[config.mk]
export PLATFORM = ihp-sg13g2
export DESIGN_NAME = mult_accumulator_flat
export DESIGN_NICKNAME = d
export VERILOG_FILES = /design/src/rtl/multiplier_pkg.sv /design/src/rtl/mult_accumulator_if.sv /design/src/rtl/mult_accumulator.sv /design/src/flat_wrapper.sv
export SDC_FILE = /design/constraint.sdc
export NUM_CORES = 1
export LEC_CHECK = 0
export ABC_AREA = 0
export BUFFER_PORTS_ARGS = -buffer_cell sg13g2_buf_2
export CORE_ASPECT_RATIO = 1.5
export CORE_UTILIZATION = 34
export CTS_CLUSTER_SIZE = 8
export DETAILED_ROUTE_END_ITERATION = 7
export PLACE_DENSITY = 0.47
export SLEW_MARGIN = 20
export SYNTH_ARGS = -nofsm -noshare
export SYNTH_HDL_FRONTEND = slang
export SYNTH_SLANG_ARGS = --single-unit
[constraint.sdc]
create_clock -name clk -period 3.9 [get_ports clk]
set_clock_uncertainty 0.05 [all_clocks]
set_input_delay 0 -clock clk [delete_from_list [all_inputs] [get_ports clk]]
set_output_delay 0 -clock clk [all_outputs]
set_load 0.01 [all_outputs]
[src/rtl/multiplier_pkg.sv]
// Shared definitions for the multiplier datapath: default widths and the
// accumulator state encoding used by mult_accumulator.
package multiplier_pkg;

    localparam int PROD_W_DEF = 16;
    localparam int ACC_W_DEF  = 24;
    localparam int CNT_W_DEF  = 8;

    // EMPTY: no beat of the current vector accepted yet (sum/count are zero).
    // ACTIVE: at least one beat accepted, last not yet seen.
    typedef enum logic {
        ACC_EMPTY  = 1'b0,
        ACC_ACTIVE = 1'b1
    } acc_state_e;

endpackage

[src/rtl/mult_accumulator_if.sv]
// Product-in / result-out handshake bundle for mult_accumulator.
// slave: the accumulator itself; master: the environment around it.
interface mult_accumulator_if
    import multiplier_pkg::*;
#(
    parameter int PROD_W = PROD_W_DEF,
    parameter int ACC_W  = ACC_W_DEF,
    parameter int CNT_W  = CNT_W_DEF
) ();

    logic              prod_valid_i;
    logic              prod_ready_o;
    logic [PROD_W-1:0] product_i;
    logic              prod_last_i;
    logic              acc_valid_o;
    logic              acc_ready_i;
    logic [ACC_W-1:0]  acc_data_o;
    logic [CNT_W-1:0]  acc_count_o;
    logic              acc_overflow_o;

    modport slave (
        input  prod_valid_i, product_i, prod_last_i, acc_ready_i,
        output prod_ready_o, acc_valid_o, acc_data_o, acc_count_o, acc_overflow_o
    );

    modport master (
        output prod_valid_i, product_i, prod_last_i, acc_ready_i,
        input  prod_ready_o, acc_valid_o, acc_data_o, acc_count_o, acc_overflow_o
    );

endinterface

[src/rtl/mult_accumulator.sv]
// mult_accumulator: sums the product stream one vector (delimited by last)
// at a time and hands each vector's sum, beat count and overflow flag to a
// single-entry result slot, so the next vector can accumulate while the
// previous result waits for the consumer.
// Optional feature macro MULT_ACC_SAT_EN: when defined, the running sum
// saturates at all-ones on carry instead of wrapping. Overflow is reported
// either way.
module mult_accumulator
    import multiplier_pkg::*;
#(
    parameter int PROD_W = PROD_W_DEF,
    parameter int ACC_W  = ACC_W_DEF,
    parameter int CNT_W  = CNT_W_DEF
) (
    input  logic               clk,
    input  logic               rst,
    mult_accumulator_if.slave  bus
);

    acc_state_e       state_q, state_d;
    logic [ACC_W-1:0] sum_q, sum_d;
    logic [CNT_W-1:0] cnt_q, cnt_d;
    logic             ovf_q, ovf_d;

    logic             slot_valid_q, slot_valid_d;
    logic [ACC_W-1:0] slot_data_q, slot_data_d;
    logic [CNT_W-1:0] slot_count_q, slot_count_d;
    logic             slot_ovf_q, slot_ovf_d;

    logic             prod_ready;
    logic             accept;
    logic [ACC_W-1:0] base_sum;
    logic [CNT_W-1:0] base_cnt;
    logic             base_ovf;
    logic [ACC_W:0]   sum_ext;
    logic             carry;
    logic [ACC_W-1:0] sum_beat;
    logic [CNT_W-1:0] cnt_beat;
    logic             ovf_beat;

    // Handshake and per-beat arithmetic: what the vector totals become if this beat is taken.
    always_comb begin
        // Only a last beat can be stalled, and only when the slot is full and not draining.
        prod_ready = !(bus.prod_last_i && slot_valid_q && !bus.acc_ready_i);
        accept     = bus.prod_valid_i && prod_ready;

        if (state_q == ACC_EMPTY) begin
            base_sum = {ACC_W{1'b0}};
            base_cnt = {CNT_W{1'b0}};
            base_ovf = 1'b0;
        end else begin
            base_sum = sum_q;
            base_cnt = cnt_q;
            base_ovf = ovf_q;
        end

        sum_ext = {1'b0, base_sum} + {{(ACC_W + 1 - PROD_W){1'b0}}, bus.product_i};
        carry   = sum_ext[ACC_W];
`ifdef MULT_ACC_SAT_EN
        // Once saturated, any further nonzero product carries again, so the sum stays pinned.
        if (carry) begin
            sum_beat = {ACC_W{1'b1}};
        end else begin
            sum_beat = sum_ext[ACC_W-1:0];
        end
`else
        sum_beat = sum_ext[ACC_W-1:0];
`endif
        if (&base_cnt) begin
            cnt_beat = base_cnt;
        end else begin
            cnt_beat = base_cnt + CNT_W'(1);
        end
        ovf_beat = base_ovf | carry;
    end

    // Accumulator FSM next-state and running totals.
    always_comb begin
        state_d = state_q;
        sum_d   = sum_q;
        cnt_d   = cnt_q;
        ovf_d   = ovf_q;
        case (state_q)
            ACC_EMPTY, ACC_ACTIVE: begin
                if (accept && bus.prod_last_i) begin
                    state_d = ACC_EMPTY;
                end else if (accept) begin
                    state_d = ACC_ACTIVE;
                end else begin
                    state_d = state_q;
                end
            end
            default: state_d = ACC_EMPTY;
        endcase

        if (accept && bus.prod_last_i) begin
            // Totals move to the slot; the next vector starts from zero.
            sum_d = {ACC_W{1'b0}};
            cnt_d = {CNT_W{1'b0}};
            ovf_d = 1'b0;
        end else if (accept) begin
            sum_d = sum_beat;
            cnt_d = cnt_beat;
            ovf_d = ovf_beat;
        end else begin
            sum_d = sum_q;
            cnt_d = cnt_q;
            ovf_d = ovf_q;
        end
    end

    // Result slot: load on last beat (wins over a same-edge drain), clear on handshake, else hold.
    always_comb begin
        slot_valid_d = slot_valid_q;
        slot_data_d  = slot_data_q;
        slot_count_d = slot_count_q;
        slot_ovf_d   = slot_ovf_q;
        if (accept && bus.prod_last_i) begin
            slot_valid_d = 1'b1;
            slot_data_d  = sum_beat;
            slot_count_d = cnt_beat;
            slot_ovf_d   = ovf_beat;
        end else if (slot_valid_q && bus.acc_ready_i) begin
            slot_valid_d = 1'b0;
        end else begin
            slot_valid_d = slot_valid_q;
        end
    end

    // State, accumulator and slot registers; reset drops any partial vector and held result.
    always_ff @(posedge clk or negedge rst) begin
        if (!rst) begin
            state_q      <= ACC_EMPTY;
            sum_q        <= {ACC_W{1'b0}};
            cnt_q        <= {CNT_W{1'b0}};
            ovf_q        <= 1'b0;
            slot_valid_q <= 1'b0;
            slot_data_q  <= {ACC_W{1'b0}};
            slot_count_q <= {CNT_W{1'b0}};
            slot_ovf_q   <= 1'b0;
        end else begin
            state_q      <= state_d;
            sum_q        <= sum_d;
            cnt_q        <= cnt_d;
            ovf_q        <= ovf_d;
            slot_valid_q <= slot_valid_d;
            slot_data_q  <= slot_data_d;
            slot_count_q <= slot_count_d;
            slot_ovf_q   <= slot_ovf_d;
        end
    end

    assign bus.prod_ready_o   = prod_ready;
    assign bus.acc_valid_o    = slot_valid_q;
    assign bus.acc_data_o     = slot_data_q;
    assign bus.acc_count_o    = slot_count_q;
    assign bus.acc_overflow_o = slot_ovf_q;

endmodule

[src/flat_wrapper.sv]
// flat-port wrapper written by rule: the top's interface ports become plain ports
module mult_accumulator_flat import multiplier_pkg::*;
#(
    parameter int PROD_W = PROD_W_DEF,
    parameter int ACC_W  = ACC_W_DEF,
    parameter int CNT_W  = CNT_W_DEF
)
  (clk, rst, bus_prod_valid_i, bus_product_i, bus_prod_last_i, bus_acc_ready_i, bus_prod_ready_o, bus_acc_valid_o, bus_acc_data_o, bus_acc_count_o, bus_acc_overflow_o);
  mult_accumulator_if #(.PROD_W(PROD_W), .ACC_W(ACC_W), .CNT_W(CNT_W)) bus_i ();
  input  logic clk;
  input  logic rst;
  input wire logic [$bits(bus_i.prod_valid_i)-1:0] bus_prod_valid_i;
  input wire logic [$bits(bus_i.product_i)-1:0] bus_product_i;
  input wire logic [$bits(bus_i.prod_last_i)-1:0] bus_prod_last_i;
  input wire logic [$bits(bus_i.acc_ready_i)-1:0] bus_acc_ready_i;
  output wire logic [$bits(bus_i.prod_ready_o)-1:0] bus_prod_ready_o;
  output wire logic [$bits(bus_i.acc_valid_o)-1:0] bus_acc_valid_o;
  output wire logic [$bits(bus_i.acc_data_o)-1:0] bus_acc_data_o;
  output wire logic [$bits(bus_i.acc_count_o)-1:0] bus_acc_count_o;
  output wire logic [$bits(bus_i.acc_overflow_o)-1:0] bus_acc_overflow_o;
  assign bus_i.prod_valid_i = bus_prod_valid_i;
  assign bus_i.product_i = bus_product_i;
  assign bus_i.prod_last_i = bus_prod_last_i;
  assign bus_i.acc_ready_i = bus_acc_ready_i;
  assign bus_prod_ready_o = bus_i.prod_ready_o;
  assign bus_acc_valid_o = bus_i.acc_valid_o;
  assign bus_acc_data_o = bus_i.acc_data_o;
  assign bus_acc_count_o = bus_i.acc_count_o;
  assign bus_acc_overflow_o = bus_i.acc_overflow_o;
  mult_accumulator #(.PROD_W(PROD_W), .ACC_W(ACC_W), .CNT_W(CNT_W)) u_core (.clk(clk), .rst(rst), .bus(bus_i));
endmodule
==> impl_metrics.toml, run 1 <==
[place]
gp_congestion = 0.4809
placed_cells = 675
io_buffers = 55
dpl.hpwl_um = 14650

[timing]
drv_slew = 0
max_freq_mhz = 437.3
holdWs_ps = 67.78
drv_fanout = 1
tightestPinTransition_ps = 409.2
setup_tns_ps = 0
min_period_over_period_pct = 58.63
setup_viol = 0
min_period_ps = 2287
hold_viol = 0
slew-limit-headroom_pct = 83.68
rsz0062_at_grt = "false"

[worst_hold_path]
hold_depth = 4
hold_class = "in -> reg"
hold_end = "u_core.bus.acc_data_o[5]$_DFFE_PN0P_"
hold_start = "bus_product_i[5]"

[synthesis]
synth_nets = 645
synth_area_leaders = "dfrbpq_1, o21ai_1, nand2_1, xnor2_1, a21oi_1"
netlist_area_um2 = 8876
ys_seq_area_share_pct = 37.53
yosysTopAreaCellShare_pct = 37.53
synth_area_leader_cell = "dfrbpq_1"
ys_ff_latch = 68
ys_warn_count = 1
ys_types = 39
synthCells = 624
syn_avg_cell_area_um2 = 14.22

[finish]
nets = 728
regArea_um2 = 3331
fin_util_pct = 39.77
layout-drive-gt1-share_pct = 11.85
instances_no_fill = 717
multi_input_area_um2 = 4716
areaGrowthSynthToFinish_pct = 13.61
antenna_cells = 0
fill_cells = 1636

[clocking]
htree_levels = 4
cts-buffers-inserted = 17
cts_root_buf = "buf_8"
clock_latency_ps = 290
clock_sink_count = 68
cts_tree = "built"
cts_max_path_buffers = 2
clkTransAtPathRegs_ps = 30
cts_resized = 0

[grt]
grt_max_degree = 17
track_usage_pct = 6.733
grt.overflow.total = 0
grt_pass1_vias = 4437
antenna_found_initial = 0
grt_pass1_wl_um = 29740

[die]
die_x_um = 166.9
start_util_pct = 35.01
rows = 51
coreArea_um2 = 25350
taps = 0
chipHeight_um = 232.9
io_pins = 56
die-area_um2 = 38870

[worst_setup_path]
reg2reg_depth = 11
cp_common_cell = "buf_1"
crit_fanout = 8
path_delay_family = "compound AO/OA/AOI/OAI gates"
reg2reg_to = "u_core.bus.acc_data_o[22]$_DFFE_PN0P_"
startpoint_type = "flip-flop"
endpoint_kind = "flip-flop"
worstPathCellList = "buf_1 -> buf_1 -> buf_1 -> a21oi_1 -> a221oi_1 -> nand4_1 -> or4_2 -> a21oi_2 -> and2_1 -> xor2_1 -> o21ai_1"
cp_slowest_stage_delay_ps = 290
r2r_start = "u_core.state_q$_DFFE_PN0P_"
slowest_stage = "a221oi_1"
r2r_slack_ps = 1610
crit_buf_inv = 3
path_class = "reg -> reg"
crit_arrival_ps = 2420
worstPathRequired_ps = 4030

[routing]
post-route-drc-count = 0
wl_um = 19170
drtIter0Drc = 199
firstDrtPassIters = 4
wire_per_inst_um = 26.74
num_vias = 4565
ant_nets = 0
post_drt_via_cell_ratio = 6.367

[status]
violations = "fanout limit"
status = "finished with violations"

[pwr]
vdd_drop_max_v = 0.006801
p_leak_nw = 1002
power_density_nw_per_um2 = 260.2

[job]
cap_violations = 0
logic make-up after synthesis:
kind of cell    Yosys count  share of synthesized area [%]
mux                      12                          2.453
xor+xnor                 41                          6.705
buf+inv                  80                          9.343
compound gates          171                          19.35
simple gates            252                          24.61
flops                    68                          37.53
layout by cell type (no fill, tap or decap), drive strengths merged, types with 6 or more instances in the layout:
| master | Yosys | layout |
|---|---|---|
| a21o | 17 | 17 |
| a21oi | 39 | 39 |
| a221oi | 9 | 9 |
| a22oi | 19 | 19 |
| and2 | 16 | 16 |
| buf | 54 | 123 |
| dfrbpq | 68 | 68 |
| dlygate4sd3 | 0 | 13 |
| inv | 25 | 37 |
| mux2 | 12 | 12 |
| nand2 | 103 | 103 |
| nand2b | 6 | 6 |
| nand3 | 23 | 23 |
| nand4 | 14 | 14 |
| nor2 | 26 | 26 |
| nor2b | 11 | 11 |
| nor3 | 22 | 22 |
| o21ai | 87 | 87 |
| or2 | 10 | 10 |
| xnor2 | 25 | 25 |
| xor2 | 16 | 16 |
metal layers:
| layer | track usage, % | routed length (um) | share of wire, % |
|---|---|---|---|
| Metal5 | 0 | 0 | 0 |
| Metal4 | 0.1172 | 541 | 2.8 |
| Metal3 | 9.985 | 8109 | 42 |
| Metal2 | 17.76 | 10520 | 55 |
final cells by class:
type	instances	share of cell area, %
clock inverters	12	0.6477
repair buffers	119	10.72
flip-flops and latches	68	33.03
clock buffers	17	7.431
multi-input cells	476	46.76
inverters	25	1.403
through the flow:
| step | power, mW | cell area, um2 | worst slack, ps |
|---|---|---|---|
| 2_1_floorplan | 1.597 | 8876 | 2186 |
| 3_3_place_gp | 1.728 | 9057 | 1675 |
| 3_5_place_dp | 1.733 | 9057 | 1584 |
| 4_1_cts | 2.647 | 10070 | 1572 |
| 5_1_grt | 2.759 | 10080 | 1450 |
| 6_report | 2.624 | 10080 | 1613 |
state kept, by name, summed over array words and instances, names as in the netlist:
name                       flops
u_core.sum_q                  24
u_core.ovf_q                   1
u_core.bus.acc_count_o         8
u_core.state_q                 1
u_core.bus.acc_data_o         24
u_core.cnt_q                   8
u_core.bus.acc_overflow_o      1
u_core.bus.acc_valid_o         1
synthesized netlist by cell type (all sizes together):
library cell and number:
a221oi 9, inv 25, dlygate4sd2 1, nand4 14, nor4 5, a21oi 39, a22oi 19, buf 54
dfrbpq 68, and3 5, nor3 22, xor2 16, mux2 12, or3 2, a21o 17, and2 16
o21ai 87, nor2 26, or2 10, or4 3, nand3b 3, and4 3, nor2b 11, nand2b 6
nand2 103, xnor2 25, nand3 23
power by group:
| group | internal (mW) | switching, mW |
|---|---|---|
| clock network | 0.623 | 0.267 |
| logic | 0.234 | 0.336 |
| registers | 1.10 | 0.0636 |
| total | 1.96 | 0.666 |
worst max-delay path by stage:
stage | to | from | cells after the start
floorplan | u_core.bus.acc_data_o[20]$_DFFE_PN0P_ | u_core.sum_q[1]$_DFFE_PN0P_ | 11
global route | u_core.sum_q[19]$_DFFE_PN0P_ | u_core.state_q$_DFFE_PN0P_ | 11
global placement | u_core.sum_q[22]$_DFFE_PN0P_ | u_core.state_q$_DFFE_PN0P_ | 11
detailed placement | u_core.bus.acc_data_o[20]$_DFFE_PN0P_ | u_core.state_q$_DFFE_PN0P_ | 11
CTS | u_core.bus.acc_data_o[20]$_DFFE_PN0P_ | u_core.state_q$_DFFE_PN0P_ | 11
finish | u_core.bus.acc_data_o[22]$_DFFE_PN0P_ | u_core.state_q$_DFFE_PN0P_ | 11
what timing repair did:
action / 4_1_cts / 5_1_grt
hold buffers: 12 / 1
setup buffers: 0 / 0
endpoints found under the hold margin: 20 / 2
tightest hold or removal path: stages:
cell and delay (ps):
buf_2 80, xor2_1 130, xnor2_1 100, o21ai_1 60
(Power assumes the default switching activity.)
==> run 2: changes to the inputs <==
--- a/config.mk
+++ b/config.mk
@@ -11,7 +11,7 @@
 export CORE_UTILIZATION = 34
 export CTS_CLUSTER_SIZE = 8
 export DETAILED_ROUTE_END_ITERATION = 7
-export PLACE_DENSITY = 0.47
+export PLACE_DENSITY = 0.49
 export SLEW_MARGIN = 20
 export SYNTH_ARGS = -nofsm -noshare
 export SYNTH_HDL_FRONTEND = slang
==> constraint.sdc (replaced) <==
create_clock -name clk -period 2.1 [get_ports clk]
set_clock_uncertainty 0.05 [all_clocks]
set_input_delay 0 -clock clk [delete_from_list [all_inputs] [get_ports clk]]
set_output_delay 0 -clock clk [all_outputs]
set_load 0.01 [all_outputs]
==> run 2 against run 1 <==
Effect of this change: the run still ends with fanout limit unresolved; non-clock buffer count rose by 17; first-iteration DRC count rose by 54%; sequential power is 88% higher; largest cell class unchanged; critical endpoint is now u_core.sum_q[20]$_DFFE_PN0P_; sequential share of layout area shrank 0.31 points; highest routed layer unchanged; hold slack worse by 53 ps; via count is 2.6% higher; sequential cell count unchanged.
==> impl_metrics.toml, run 2 (synthesized netlist as in run 1, its figures left out) <==
[routing]
wire_per_inst_um = 26.88
num_vias = 4682
routedLengthmetal2_um = 11280
post-route-drc-count = 0
ant_nets = 0
drtIter0Drc = 307
post_drt_via_cell_ratio = 6.379
firstDrtPassIters = 4
wl_um = 19730
wl_metal4_um = 463
wl_metal3_um = 7991

[timing]
drv_slew = 0
tightestPinTransition_ps = 298.3
min_period_ps = 2002
slew-limit-headroom_pct = 88.10
fin_ws_ps = 97.90
hold_viol = 0
min_period_over_period_pct = 95.34
setup_viol = 0
max_freq_mhz = 499.5
drv_fanout = 1

[worst_setup_path]
endpoint_kind = "flip-flop"
r2r_slack_ps = 100
worstPathRequired_ps = 2220
startpoint_type = "flip-flop"
path_class = "reg -> reg"
crit_arrival_ps = 2130
crit_fanout = 8

[clocking]
clock_sink_count = 68
cts-buffers-inserted = 17
clkTransAtPathRegs_ps = 30
cts_max_path_buffers = 2
cts_root_buf = "buf_8"
htree_levels = 4
cts_tree = "built"
clock_latency_ps = 300

[grt]
grt_max_degree = 17
grt.overflow.total = 0
grt_pass1_wl_um = 30510
antenna_found_initial = 0
grt_pass1_vias = 4545
track_usage_pct = 6.928

[finish]
antenna_cells = 0
layout-drive-gt1-share_pct = 12.94
nets = 745
mostFrequentLayoutCell = "nand2_1"
final_cell_mix = "nand2_1, o21ai_1, dfrbpq_1"
instances_no_fill = 734
areaGrowthSynthToFinish_pct = 14.80
fill_cells = 1662

[status]
violations = "fanout limit"
status = "finished with violations"

[die]
die_x_um = 166.9
chipHeight_um = 232.9
taps = 0
die-area_um2 = 38870
io_pins = 56
coreArea_um2 = 25350
start_util_pct = 35.01
rows = 51

[worst_hold_path]
hold_class = "in -> reg"

[job]
cap_violations = 0

[pwr]
p_leak_nw = 992.2
design_power_total_mw = 4.907
vdd_drop_max_v = 0.004812
power_density_nw_per_um2 = 481.6

[place]
dp_slack_ps = 58.21
placed_cells = 684
dpl.hpwl_um = 15200
gp_congestion = 0.4738
io_buffers = 55
## run 2: what timing repair did
action / CTS / global route
setup buffers: 0 / 12
resized for setup: 0 / 5
endpoints found under the setup margin: 0 / 12
hold buffers: 9 / 0
hold endpoints to repair: 15 / 0
## run 2: metal layers
metal	GRT usage, %	share of wire, %
Metal2	18.93	57
Metal4	0	2.3
Metal3	9.870	41
Metal5	0	0
## run 2: final cells by class
type	count	area, um2	share of cell area, %
inverter	25	141.5	1.389
sequential	68	3335	32.73
timing repair buffer	136	1183	11.61
clock inverter	12	65.32	0.6410
clock buffer	17	749.3	7.354
multi-input combinational	476	4716	46.28
## run 2: final timing paths
check | from | end | cells after the start
worst max-delay path | u_core.state_q$_DFFE_PN0P_ | u_core.sum_q[20]$_DFFE_PN0P_ | 10
worst min-delay path | bus_product_i[3] | u_core.sum_q[3]$_DFFE_PN0P_ | 3
worst max register to register | u_core.state_q$_DFFE_PN0P_ | u_core.sum_q[20]$_DFFE_PN0P_ | 10
worst min register to register | u_core.bus.acc_count_o[4]$_DFFE_PN0P_ | u_core.bus.acc_count_o[4]$_DFFE_PN0P_ | 2
max in group asynchronous | rst | u_core.bus.acc_data_o[3]$_DFFE_PN0P_ | 5
min in group asynchronous | rst | u_core.bus.acc_data_o[14]$_DFFE_PN0P_ | 2
## run 2: where the power goes
group,switching (mW),internal (mW)
registers,0.132,2.04
clock network,0.509,1.16
logic,0.622,0.443
total,1.26,3.64
## run 2: critical path: stages (launching register included)
cell and delay, ps:
dfrbpq_1 240, inv_4 90, or3_1 210, a221oi_1 250, nand2_1 110, nor4_2 230
a21o_2 220, nand4_1 190, buf_1 120, mux2_1 130, o21ai_1 40
## run 2: per-stage QoR
stage          setup TNS [ps]  util, %  hold WS [ps]  cell area [um2]
2_1_floorplan               0        -         14.52             8876
3_3_place_gp                0    36.01         91.99             9130
3_5_place_dp                0    36.01         96.97             9130
4_1_cts                     0    39.80         1.385            10090
5_1_grt                -145.8    40.19         15.63            10190
6_report                    0    40.19         14.90            10190
==> run 3: changes to the inputs <==
--- a/config.mk
+++ b/config.mk
@@ -11,7 +11,7 @@
 export CORE_UTILIZATION = 34
 export CTS_CLUSTER_SIZE = 8
 export DETAILED_ROUTE_END_ITERATION = 7
-export PLACE_DENSITY = 0.49
+export PLACE_DENSITY = 0.47
 export SLEW_MARGIN = 20
 export SYNTH_ARGS = -nofsm -noshare
 export SYNTH_HDL_FRONTEND = slang
==> constraint.sdc (replaced) <==
create_clock -name clk -period 1.9 [get_ports clk]
set_clock_uncertainty 0.05 [all_clocks]
set_input_delay 0 -clock clk [delete_from_list [all_inputs] [get_ports clk]]
set_output_delay 0 -clock clk [all_outputs]
set_load 0.02 [all_outputs]
==> run 3 against run 2 <==
Effect of this change: the flow still finishes with violations (fanout limit); sequential share of layout area decreased by 0.43 points; final area up 1.7%; setup slack lost 4.3 ps; clock-buffer cell count unchanged; final cell count is 2.2% higher; largest power group unchanged.
==> impl_metrics.toml, run 3 (synthesized netlist as in run 1, its figures left out) <==
[finish]
nets = 761
final_cell_mix = "nand2_1, o21ai_1, buf_1"
layout-drive-gt1-share_pct = 14.00
areaGrowthSynthToFinish_pct = 16.70
postLayoutCellArea_um2 = 10360
instances_no_fill = 750
antenna_cells = 0
mostFrequentLayoutCell = "nand2_1"

[worst_hold_path]
hold_class = "in -> reg"
hold_start = "bus_product_i[3]"
hold_end = "u_core.bus.acc_data_o[3]$_DFFE_PN0P_"
hold_depth = 4

[worst_setup_path]
reg2reg_depth = 10
crit_fanout = 6
slowest_stage = "dlygate4sd3_1"
endpoint_kind = "flip-flop"
cp_slowest_stage_delay_ps = 350
worstPathRequired_ps = 2020
startpoint_type = "primary input"
cp_common_cell = "a21o_2"
worstPathCellList = "dlygate4sd3_1 -> buf_2 -> nand3_1 -> a21oi_2 -> a21o_2 -> a221oi_1 -> nor4_2 -> a21o_2 -> nand4_1 -> xnor2_1 -> o21ai_1"
r2r_slack_ps = 100
r2r_start = "u_core.sum_q[1]$_DFFE_PN0P_"
path_class = "in -> reg"
crit_arrival_ps = 1920
reg2reg_to = "u_core.bus.acc_data_o[20]$_DFFE_PN0P_"

[timing]
slew-limit-headroom_pct = 87.46
drv_fanout = 1
holdWs_ps = 44.10
tightestPinTransition_ps = 314.4
max_freq_mhz = 553.6
min_period_over_period_pct = 95.07
drv_slew = 0
setup_viol = 0
min_period_ps = 1806
hold_viol = 0
setup_tns_ps = 0

[grt]
antenna_found_initial = 0
grt_pass1_vias = 4677
grt.overflow.total = 0
grt_pass1_wl_um = 30940
track_usage_pct = 7.035
grt_max_degree = 17

[pwr]
vdd_drop_max_v = 0.004256
design_power_total_mw = 5.502
power_density_nw_per_um2 = 531.2
p_leak_nw = 976.7

[status]
violations = "fanout limit"
status = "finished with violations"

[die]
io_pins = 56
chipHeight_um = 232.9
coreArea_um2 = 25350
rows = 51
start_util_pct = 35.01
die_x_um = 166.9
die-area_um2 = 38870
taps = 0

[routing]
num_vias = 4706
wire_per_inst_um = 26.52
post-route-drc-count = 0
wl_um = 19890
post_drt_via_cell_ratio = 6.275
firstDrtPassIters = 4
drtIter0Drc = 244
ant_nets = 0

[clocking]
cts_tree = "built"
clock_sink_count = 68
cts_max_path_buffers = 2
clkTransAtPathRegs_ps = 30
clock_latency_ps = 290
htree_levels = 4
cts_root_buf = "buf_8"
cts-buffers-inserted = 17

[place]
io_buffers = 55
post_dp_cell_area_um2 = 9253
dpl.hpwl_um = 15320
placed_cells = 698
gp_congestion = 0.4816

[job]
cap_violations = 0
## run 3: final cells by class
class | instances | area (um2)
clock buffer | 17 | 749.3
clock inverter | 12 | 65.32
fill | 1683 | 15000
inverter | 25 | 141.5
multi-input combinational | 476 | 4721
sequential | 68 | 3346
timing repair buffer | 152 | 1335
## run 3: per-stage QoR
stage               utilization, %  setup slack, ps
global route                 40.85           -11.80
floorplan                        -            186.3
detailed placement           36.50            33.40
finish                       40.85            93.62
global placement             36.50            64.56
CTS                          40.29            31.00
## run 3: worst max-delay path by stage
stage / end / slack [ps] / depth (start not counted) / start
global route: u_core.sum_q[13]$_DFFE_PN0P_ / -10 / 11 / u_core.sum_q[2]$_DFFE_PN0P_
floorplan: u_core.bus.acc_data_o[20]$_DFFE_PN0P_ / 190 / 11 / u_core.sum_q[1]$_DFFE_PN0P_
finish: u_core.bus.acc_data_o[20]$_DFFE_PN0P_ / 90 / 11 / bus_product_i[0]
global placement: u_core.sum_q[22]$_DFFE_PN0P_ / 60 / 11 / u_core.state_q$_DFFE_PN0P_
CTS: u_core.sum_q[22]$_DFFE_PN0P_ / 30 / 11 / u_core.state_q$_DFFE_PN0P_
detailed placement: u_core.sum_q[22]$_DFFE_PN0P_ / 30 / 11 / u_core.state_q$_DFFE_PN0P_
## run 3: what timing repair did
item	CTS	global route
hold buffers	9	0
endpoints found under the hold margin	16	0
setup endpoints to repair	0	24
resized for setup	0	16
setup buffers	0	14
## run 3: layer usage
layer / vias up / track usage, % / wire length, um
Metal1: 2447 / - / -
Metal2: 2149 / 19.00 / 10920
Metal3: 110 / 10.14 / 8040
Metal4: 0 / 0.07029 / 929
Metal5: - / 0 / 0
## run 3: power by group
group / internal [mW] / switching [mW] / total, mW
Clock: 1.28 / 0.560 / 1.84
Sequential: 2.27 / 0.131 / 2.40
Combinational: 0.517 / 0.750 / 1.27
Total: 4.06 / 1.44 / 5.50
## run 3: worst max-delay path: cells and delay by family
family                 cells  cell delay, ps
buffers and inverters      2             460
AO/OA/AOI/OAI              5             760
AND/OR/NAND/NOR            3             550
XOR/XNOR                   1             150
